--- src/rtl/gonso_sequencer_if.sv ---
// Memory read bus between gonso_sequencer (master) and the byte buffer (slave).
// rdata is valid the cycle after cs_n is low.
interface gonso_sequencer_if #(
  parameter int ASIZE = 32
);
  logic             cs_n;
  logic [ASIZE-1:0] addr;
  logic [7:0]       rdata;

  modport master (output cs_n, output addr, input rdata);
  modport slave  (input cs_n, input addr, output rdata);
endinterface

--- src/rtl/gonso_sequencer.sv ---
// Serialises a memory buffer onto dout, repeated w_count times, at a prescaled bit rate.
// Define GONSO_SEQ_LSB_FIRST_EN to shift each byte LSB first instead of MSB first.
module gonso_sequencer #(
  parameter int ASIZE = 32,
  parameter int PSIZE = 32
) (
  input  logic             clk,
  input  logic             rst_n,
  input  logic             controller_en,
  input  logic [PSIZE-1:0] prescaler,
  input  logic             polarity,
  input  logic [3:0]       w_count,
  input  logic [ASIZE-1:0] w_first,
  input  logic [ASIZE-1:0] w_last,
  input  logic             start,
  output logic             progress,
  output logic             dout,
  output logic             bit_strobe,
  gonso_sequencer_if.master mem
);

  localparam logic [1:0] IDLE  = 2'd0;
  localparam logic [1:0] FETCH = 2'd1;
  localparam logic [1:0] LOAD  = 2'd2;
  localparam logic [1:0] SHIFT = 2'd3;

  localparam logic [ASIZE-1:0] ADDR_ONE = {{(ASIZE-1){1'b0}}, 1'b1};
  localparam logic [PSIZE-1:0] TICK_ONE = {{(PSIZE-1){1'b0}}, 1'b1};

  logic [1:0]       state_q, state_d;
  logic [ASIZE-1:0] addr_q, addr_d;
  logic [ASIZE-1:0] first_q, first_d;
  logic [ASIZE-1:0] last_q, last_d;
  logic [PSIZE-1:0] presc_q, presc_d;
  logic [PSIZE-1:0] tick_q, tick_d;
  logic [3:0]       pass_q, pass_d;
  logic [2:0]       bitIdx_q, bitIdx_d;
  logic [7:0]       shiftReg_q, shiftReg_d;
  logic             dout_q, dout_d;
  logic             strobe_q, strobe_d;
  logic             outBit;

  assign progress   = (state_q != IDLE);
  assign mem.cs_n   = (state_q != FETCH);
  assign mem.addr   = addr_q;
  assign dout       = dout_q;
  assign bit_strobe = strobe_q;

  always_comb begin
    state_d    = state_q;
    addr_d     = addr_q;
    first_d    = first_q;
    last_d     = last_q;
    presc_d    = presc_q;
    tick_d     = tick_q;
    pass_d     = pass_q;
    bitIdx_d   = bitIdx_q;
    shiftReg_d = shiftReg_q;
    if (!controller_en) begin
      state_d = IDLE;
    end else begin
      case (state_q)
        IDLE: begin
          if (start && (w_count != 4'd0)) begin
            first_d = w_first;
            last_d  = w_last;
            presc_d = prescaler;
            pass_d  = w_count;
            addr_d  = w_first;
            state_d = FETCH;
          end
        end
        FETCH: state_d = LOAD;
        LOAD: begin
          shiftReg_d = mem.rdata;
          tick_d     = '0;
          bitIdx_d   = 3'd0;
          state_d    = SHIFT;
        end
        SHIFT: begin
          if (tick_q == presc_q) begin
            tick_d = '0;
            if (bitIdx_q == 3'd7) begin
              // End of byte: advance within the pass, or start the next pass.
              if (addr_q != last_q) begin
                addr_d  = addr_q + ADDR_ONE;
                state_d = FETCH;
              end else begin
                pass_d = pass_q - 4'd1;
                if (pass_q != 4'd1) begin
                  addr_d  = first_q;
                  state_d = FETCH;
                end else begin
                  state_d = IDLE;
                end
              end
            end else begin
              bitIdx_d = bitIdx_q + 3'd1;
`ifdef GONSO_SEQ_LSB_FIRST_EN
              shiftReg_d = {1'b0, shiftReg_q[7:1]};
`else
              shiftReg_d = {shiftReg_q[6:0], 1'b0};
`endif
            end
          end else begin
            tick_d = tick_q + TICK_ONE;
          end
        end
        default: state_d = IDLE;
      endcase
    end
  end

  // Outputs are registered from next-state values so they line up with state_q.
`ifdef GONSO_SEQ_LSB_FIRST_EN
  assign outBit = shiftReg_d[0];
`else
  assign outBit = shiftReg_d[7];
`endif

  always_comb begin
    dout_d   = (state_d == SHIFT) ? (outBit ^ polarity) : polarity;
    strobe_d = (state_d == SHIFT) && (tick_d == '0);
  end

  always_ff @(posedge clk or negedge rst_n) begin
    if (!rst_n) begin
      state_q    <= IDLE;
      addr_q     <= '0;
      first_q    <= '0;
      last_q     <= '0;
      presc_q    <= '0;
      tick_q     <= '0;
      pass_q     <= 4'd0;
      bitIdx_q   <= 3'd0;
      shiftReg_q <= 8'd0;
      dout_q     <= 1'b0;
      strobe_q   <= 1'b0;
    end else begin
      state_q    <= state_d;
      addr_q     <= addr_d;
      first_q    <= first_d;
      last_q     <= last_d;
      presc_q    <= presc_d;
      tick_q     <= tick_d;
      pass_q     <= pass_d;
      bitIdx_q   <= bitIdx_d;
      shiftReg_q <= shiftReg_d;
      dout_q     <= dout_d;
      strobe_q   <= strobe_d;
    end
  end

endmodule

--- src/flat_wrapper.sv ---
// flat-port wrapper written by rule: the top's interface ports become plain ports
module gonso_sequencer_flat 
#(
  parameter int ASIZE = 32,
  parameter int PSIZE = 32
)
  (clk, rst_n, controller_en, prescaler, polarity, w_count, w_first, w_last, start, progress, dout, bit_strobe, mem_cs_n, mem_addr, mem_rdata);
  gonso_sequencer_if #(.ASIZE(ASIZE)) mem_i ();
  input  logic clk;
  input  logic rst_n;
  input  logic controller_en;
  input  logic [PSIZE-1:0] prescaler;
  input  logic polarity;
  input  logic [3:0] w_count;
  input  logic [ASIZE-1:0] w_first;
  input  logic [ASIZE-1:0] w_last;
  input  logic start;
  output logic progress;
  output logic dout;
  output logic bit_strobe;
  output wire logic [$bits(mem_i.cs_n)-1:0] mem_cs_n;
  output wire logic [$bits(mem_i.addr)-1:0] mem_addr;
  input wire logic [$bits(mem_i.rdata)-1:0] mem_rdata;
  assign mem_cs_n = mem_i.cs_n;
  assign mem_addr = mem_i.addr;
  assign mem_i.rdata = mem_rdata;
  gonso_sequencer #(.ASIZE(ASIZE), .PSIZE(PSIZE)) u_core (.clk(clk), .rst_n(rst_n), .controller_en(controller_en), .prescaler(prescaler), .polarity(polarity), .w_count(w_count), .w_first(w_first), .w_last(w_last), .start(start), .progress(progress), .dout(dout), .bit_strobe(bit_strobe), .mem(mem_i));
endmodule
--- config.mk ---
export PLATFORM = ihp-sg13g2
export DESIGN_NAME = gonso_sequencer_flat
export DESIGN_NICKNAME = d
export VERILOG_FILES = /design/src/rtl/gonso_sequencer_if.sv /design/src/rtl/gonso_sequencer.sv /design/src/flat_wrapper.sv
export SDC_FILE = /design/constraint.sdc
export NUM_CORES = 1
export LEC_CHECK = 0
export ABC_CLOCK_PERIOD_IN_PS = 1810
export BUFFER_PORTS_ARGS = -buffer_cell sg13g2_buf_2
export CAP_MARGIN = 20
export CORE_MARGIN = 35
export CORE_UTILIZATION = 40
export DETAILED_ROUTE_END_ITERATION = 16
export PLACE_DENSITY_LB_ADDON = 0.1
export SETUP_SLACK_MARGIN = 0.3
export SYNTH_ARGS = -nofsm -noshare
export SYNTH_HDL_FRONTEND = slang
export SYNTH_SLANG_ARGS = --single-unit
--- constraint.sdc ---
create_clock -name clk -period 1.81 [get_ports clk]
set_clock_uncertainty 0.1 [all_clocks]
set_input_delay 0.181 -clock clk [delete_from_list [all_inputs] [get_ports clk]]
set_output_delay 0.181 -clock clk [all_outputs]
set_load 0.01 [all_outputs]
==> results.sh, run 1 <==
export IMPL_core_area_um2=45520
export IMPL_clkPwrFrac_pct=30.5
export IMPL_fin_crit_sh_pct=109.6
export IMPL_critical_path_class="flip-flop to flip-flop"
export IMPL_crit_start="u_core.presc_q[7]"
export IMPL_grt_max_degree=17
export IMPL_pwr_share_comb_pct=18.1
export IMPL_maxUsedRoutingLayer="Metal5"
export IMPL_routedWlPerCell_um=30.32
export IMPL_clkTransAtPathRegs_ps=30
export IMPL_dp_hpwl_um=38610
export IMPL_leakagePower_nw=1430
export IMPL_ff_latch_area_um2=8785
export IMPL_syn_area_um2=18570
export IMPL_worstHoldStart="mem_rdata[7]"
export IMPL_wl_metal3_um=21750
export IMPL_synth_nets=1196
export IMPL_cts_root_buf="buf_8"
export IMPL_max_slew_margin_rel_pct=88.92
export IMPL_gp_congestion=0.5275
export IMPL_drv_fanout=1
export IMPL_avgSynthCellArea_um2=17.15
export IMPL_synth_warnings=1
export IMPL_num_vias=9576
export IMPL_p_sw_mw=2.843
export IMPL_seqPwrFrac_pct=51.4
export IMPL_layout_min_cycle_time_ps=1984
export IMPL_pwr_density_cell_nw_per_um2=503.7
export IMPL_report_final_setup_viol=67
export IMPL_syn_inst=1083
export IMPL_clockBufferDepth=3
export IMPL_ant_nets=0
export IMPL_vias_per_cell=5.875
export IMPL_switching_share_pct=21.60
export IMPL_yosysUniqueCellTypes=34
export IMPL_final_setup_worst_slack_ps=-174.3
export IMPL_synth_seq_area_share_pct=47.23
export IMPL_drt_pre_antenna_iters=4
export IMPL_n_tap_cell=0
export IMPL_numCtsBuffers=49
export IMPL_clock_latency_ps=390
export IMPL_hold_path_class="input pin to flip-flop"
export IMPL_cp_end_kind="flip-flop"
export IMPL_dieWidth_um=285.5
export IMPL_wl_um=49420
export IMPL_pin_count=149
export IMPL_port_buffers=148
export IMPL_rsz0062_at_grt="yes"
export IMPL_antenna_found_initial=0
export IMPL_grt_pass1_wl_um=73000
export IMPL_syn2layout_area_growth_pct=40.70
export IMPL_drive_gt1_share_pct=24.42
export IMPL_fmax_ghz=0.5040
export IMPL_die_h_um=285.5
export IMPL_initial_utilization_pct=40.79
export IMPL_fin_nets=1731
export IMPL_cap_violations=0
export IMPL_multiInputGateArea_um2=8813
export IMPL_cts_max_level=5
export IMPL_drt_first_iter_violations=454
export IMPL_cp_max_fo=7
export IMPL_violations="max-fanout violations, negative setup slack"
export IMPL_p_int_mw=10.32
export IMPL_outcome="finished with violations"
export IMPL_row_count=56
export IMPL_grt_overflow=0
export IMPL_tightest_slew_ps=277.8
export IMPL_drc=0
export IMPL_grt_usage_pct=7.821
export IMPL_cts_tree="done"
export IMPL_dr_wl_metal4_um=1251
export IMPL_r2r_start="u_core.presc_q[7]"
export IMPL_fillers=2425
export IMPL_arrival_ps=2140
export IMPL_antenna_cells=0
export IMPL_metal2_length_um=26410
export IMPL_grt_pass1_vias=10010
export IMPL_clock_sinks=179
export IMPL_hold_slack_ps=17.54
export IMPL_cp_start_kind="flip-flop"
export IMPL_hold_viol=0
export IMPL_p_total_mw=13.16
export IMPL_crit_required_ps=1970
export IMPL_peakVddDrop_v=0.01636
export IMPL_dieArea_um2=81480
export IMPL_slew_violations=0
export IMPL_yosys_register_bits=179
placed cells by master (no fill, tap or decap), types with 55 or more instances in the layout:
cell and n:
a21oi_1 55, nand2_1 68, dlygate4sd3_1 110, mux2_1 103
nor2_1 55, buf_1 218, buf_2 203, buf_8 75
dfrbpq_1 170, o21ai_1 87
metal layers:
layer   GRT usage, %  up-vias
Metal3         12.41      210
Metal1             -     4988
Metal5             0        -
Metal4       0.06278        4
Metal2         19.52     4374
Yosys cell counts, drive strengths merged:
cell / n / area (um^2)
nand2b: 6 / 54.43
dfrbpq: 179 / 8769
and2: 34 / 308.4
buf: 111 / 1145
or3: 5 / 63.50
or4: 5 / 72.58
a221oi: 9 / 130.6
and4: 11 / 159.7
a21o: 18 / 228.6
a21oi: 76 / 694.9
xor2: 43 / 624.2
nand2: 87 / 631.4
nand3: 25 / 226.8
inv: 41 / 223.2
nand4: 33 / 359.3
o21ai: 87 / 789.3
and3: 9 / 114.3
or2: 5 / 45.36
nor2: 63 / 457.2
nand3b: 2 / 25.40
nor3: 23 / 215.9
a22oi: 29 / 314.6
nor4: 23 / 272.2
nor2b: 8 / 76.20
mux2: 103 / 1869
xnor2: 48 / 696.7
flip-flops by register name, indices dropped and copies added, names as in the netlist, 2 cells and up:
signal and count:
u_core.mem.addr 32, u_core.tick_q 32, u_core.shiftReg_q 8, u_core.bitIdx_q 3, u_core.state_q 2, u_core.last_q 32, u_core.pass_q 4, u_core.first_q 32
u_core.presc_q 32
cell type report:
cell class                 instances  share of cell area [%]
clock buffer                      50                   5.785
sequential                       179                   33.63
clock inverter                    13                  0.2709
inverter                          41                  0.8542
multi-input combinational        752                   33.73
timing repair buffer             595                   25.73
final timing paths:
kind	endpoint	slack, ps	cells past startpoint
worst max-delay path	u_core.bit_strobe	-170	12
worst min-delay path	u_core.dout	20	4
worst max register to register	u_core.bit_strobe	-170	12
worst min register to register	u_core.shiftReg_q[7]	190	2
max in group asynchronous	u_core.shiftReg_q[6]	1030	4
min in group asynchronous	u_core.tick_q[9]	120	2
cells by family (layout without fill, tap and decap cells):
logic type / after synthesis / after routing / synth area share [%]
compound gates: 219 / 219 / 11.62
simple gates: 339 / 339 / 16.60
xor+xnor: 91 / 91 / 7.114
flops: 179 / 179 / 47.23
mux: 103 / 103 / 10.07
buf+inv: 152 / 699 / 7.368
power by group through the flow:
| stage | logic, mW | clock network, mW | registers (mW) |
|---|---|---|---|
| CTS | 2.40 | 4.05 | 6.78 |
| floorplan | 1.32 | 0 | 6.75 |
| global route | 2.61 | 4.21 | 6.84 |
| finish | 2.39 | 4.01 | 6.77 |
| detailed placement | 2.15 | 0 | 6.81 |
| global placement | 2.14 | 0 | 6.81 |
timing repair:
item                                    CTS  global route
endpoints found under the hold margin   140             0
setup buffers                            23             7
hold buffers                            110             0
resized for setup                       118            25
pin swaps                                62            30
endpoints found under the setup margin  107           154
worst max-delay path, cell delays in order, from the launching register on:
cell	delay [ps]
dfrbpq_2	190
xor2_1	130
nor4_2	250
buf_1	120
buf_1	60
and4_2	190
buf_8	100
buf_2	80
a21oi_1	110
nor4_2	140
and4_1	170
nand4_1	110
nor2_1	90
metrics by stage:
step / instances / setup TNS, ps / cell area, um^2 / worst slack [ps] / utilization (%)
2_1_floorplan: 1083 / 0 / 19020 / 98.09 / -
3_3_place_gp: 1427 / -6050 / 21570 / -176.1 / 47.38
3_5_place_dp: 1427 / -6382 / 21570 / -176.4 / 47.38
4_1_cts: 1623 / -3599 / 25940 / -129.5 / 56.98
5_1_grt: 1630 / -16190 / 26130 / -312.1 / 57.39
6_report: 1630 / -5410 / 26130 / -174.3 / 57.39
Power figures use the tool's default switching activity.
==> run 2, diff against run 1 <==
--- a/config.mk
+++ b/config.mk
@@ -5,6 +5,7 @@
 export SDC_FILE = /design/constraint.sdc
 export NUM_CORES = 1
 export LEC_CHECK = 0
+export ABC_AREA = 1
 export ABC_CLOCK_PERIOD_IN_PS = 1810
 export BUFFER_PORTS_ARGS = -buffer_cell sg13g2_buf_2
 export CAP_MARGIN = 20
==> run 2 against run 1 <==
Net effect:
- the flow still finishes with violations (max-fanout violations, negative setup slack)
- synthesized cell count is 1.0% higher
- largest power group unchanged
- core utilization is 1.7 points higher
- sequential power is 17% higher
==> results.sh, run 2 <==
export IMPL_outcome="finished with violations"
export IMPL_violations="max-fanout violations, negative setup slack"
export IMPL_yosysUniqueCellTypes=30
export IMPL_grt_max_degree=17
export IMPL_numCtsBuffers=49
export IMPL_ys_top_cells_by_area="dfrbpq_1, mux2_1, nand2_1"
export IMPL_dieArea_um2=77110
export IMPL_clkTransAtPathRegs_ps=30
export IMPL_wl_um=43490
export IMPL_max_slew_margin_rel_pct=90.47
export IMPL_synth_nets=1207
export IMPL_antenna_found_initial=0
export IMPL_num_vias=9287
export IMPL_core_area_um2=42330
export IMPL_dieWidth_um=277.7
export IMPL_cp_buffers_inverters=10
export IMPL_tightest_slew_ps=239.0
export IMPL_rsz0062_at_grt="yes"
export IMPL_fillers=2283
export IMPL_pwr_density_cell_nw_per_um2=642.6
export IMPL_synth_ff_type="dfrbpq_1"
export IMPL_initial_utilization_pct=40.77
export IMPL_vias_per_cell=5.393
export IMPL_final_setup_worst_slack_ps=-773.3
export IMPL_dp_hpwl_um=33330
export IMPL_p_total_mw=16.08
export IMPL_synth_warnings=1
export IMPL_drv_fanout=1
export IMPL_ant_nets=0
export IMPL_grt_overflow=0
export IMPL_n_tap_cell=0
export IMPL_gp_congestion=0.5132
export IMPL_fmax_ghz=0.3871
export IMPL_synth_seq_area_share_pct=50.82
export IMPL_clock_latency_ps=370
export IMPL_slew_violations=0
export IMPL_slowest_stage="nand4_1"
export IMPL_synth_commonest_cells="dfrbpq_1, nand2_1, inv_1, nor2_1, a21oi_1"
export IMPL_setup_tns_ps=-17190
export IMPL_fin_crit_sh_pct=142.7
export IMPL_hold_viol=0
export IMPL_synth_most_common_cell="dfrbpq_1"
export IMPL_layout_min_cycle_time_ps=2583
export IMPL_drt_first_iter_violations=409
export IMPL_report_final_setup_viol=42
export IMPL_clockBufferDepth=3
export IMPL_leakagePower_nw=1270
export IMPL_grt_usage_pct=7.294
export IMPL_cp_end_kind="flip-flop"
export IMPL_layout_common_cells="buf_1, buf_2, dfrbpq_1"
export IMPL_port_buffers=148
export IMPL_drive_gt1_share_pct=21.72
export IMPL_peakVddDrop_v=0.01134
export IMPL_yosysTopAreaCell="dfrbpq_1"
export IMPL_hold_path_class="input pin to flip-flop"
export IMPL_cp_start_kind="flip-flop"
export IMPL_arrival_ps=2730
export IMPL_avgSynthCellArea_um2=15.77
export IMPL_synth_top_area_share_pct=50.82
export IMPL_row_count=54
export IMPL_routedWlPerCell_um=25.26
export IMPL_cp_cell_sequence="nand3_1 -> nor2_2 -> nand2_2 -> nor2_2 -> nand2_2 -> nor3_2 -> nand4_1 -> nor3_2 -> nand4_1 -> buf_1 -> buf_1 -> buf_1 -> buf_1 -> buf_2 -> buf_2 -> buf_1 -> buf_2 -> buf_2 -> buf_2 -> nor2_2 -> nor2_1 -> o21ai_1 -> nand2_1 -> a22oi_1"
export IMPL_syn_inst=1094
export IMPL_grt_pass1_vias=9530
export IMPL_clock_sinks=179
export IMPL_postCtsHoldBufs=109
export IMPL_critical_path_class="flip-flop to flip-flop"
export IMPL_syn_area_um2=17250
export IMPL_syn2layout_area_growth_pct=45.05
export IMPL_drc=0
export IMPL_cap_violations=0
export IMPL_die_h_um=277.7
export IMPL_cts_root_buf="buf_8"
export IMPL_max_stage_delay_ps=200
export IMPL_grt_pass1_wl_um=65070
export IMPL_yosys_register_bits=179
export IMPL_cts_max_level=5
export IMPL_fin_nets=1823
export IMPL_antenna_cells=0
export IMPL_crit_family="simple AND/OR/NAND/NOR gates"
export IMPL_drt_pre_antenna_iters=5
export IMPL_crit_required_ps=1950
export IMPL_preCtsSetupSlack_ps=-833.1
export IMPL_fin_util_pct=59.13
export IMPL_layout_commonest_cell="buf_1"
export IMPL_cp_max_fo=2
export IMPL_pin_count=149
export IMPL_cts_tree="done"
-- run 2: path summary, 6_finish.rpt --
kind / to / slack (ps) / depth (start not counted) / from
setup / recovery: u_core.mem.addr[18] / -770 / 24 / u_core.mem.addr[1]
hold / removal: u_core.tick_q[6] / 20 / 4 / controller_en
setup reg to reg: u_core.mem.addr[18] / -770 / 24 / u_core.mem.addr[1]
hold reg to reg: u_core.first_q[4] / 190 / 2 / u_core.first_q[4]
max in group asynchronous: u_core.first_q[31] / 1050 / 3 / rst_n
min in group asynchronous: u_core.mem.addr[11] / 170 / 2 / rst_n
-- run 2: cell type report --
cell class | instances | area [um^2] | share of cell area [%]
multi-input combinational | 724 | 7535 | 30.11
clock inverter | 13 | 70.76 | 0.2827
clock buffer | 50 | 1511 | 6.039
sequential | 179 | 8774 | 35.06
inverter | 133 | 753.0 | 3.009
timing repair buffer | 623 | 6383 | 25.50
-- run 2: kinds of logic (layout without fill, tap and decap cells) --
kind of cell | after synthesis | count (layout) | synth area share (%)
simple gates | 379 | 379 | 18.27
compound gates | 223 | 223 | 12.22
buf+inv | 191 | 819 | 7.204
flops | 179 | 179 | 50.82
xor+xnor | 64 | 64 | 5.384
mux | 58 | 58 | 6.099
-- run 2: where the power goes --
| part | switching [mW] | internal (mW) |
|---|---|---|
| sequential | 0.554 | 7.35 |
| combinational | 2.11 | 2.11 |
| clock | 1.30 | 2.65 |
-- run 2: through the flow --
| step | instance area, um^2 | hold WS [ps] | cells |
|---|---|---|---|
| after floorplan | 17440 | 164.5 | 1094 |
| after global placement | 20620 | 176.7 | 1496 |
| after detailed placement | 20620 | 180.3 | 1497 |
| after CTS | 24440 | -28.13 | 1697 |
| after global routing | 25030 | -3.872 | 1722 |
| final | 25030 | 16.62 | 1722 |
-- run 2: what timing repair did --
action	4_1_cts	5_1_grt
pin swaps	13	33
setup buffers	28	25
hold endpoints to repair	142	2
resized for setup	56	70
endpoints found under the setup margin	71	108
-- run 2: worst reg2reg max path: cells and delay by family (launching register included) --
family	cells	stage delay, ps
flops	1	180
compound gates	2	160
buf+inv	10	740
simple gates	12	1290
-- run 2: per-layer routing --
metal   track usage, %  vias up  routed length [um]
Metal1               -     5006                   -
Metal2           18.60     4125               24280
Metal3           11.23      156               18200
Metal4         0.07723        0                1010
Metal5               0        -                   0
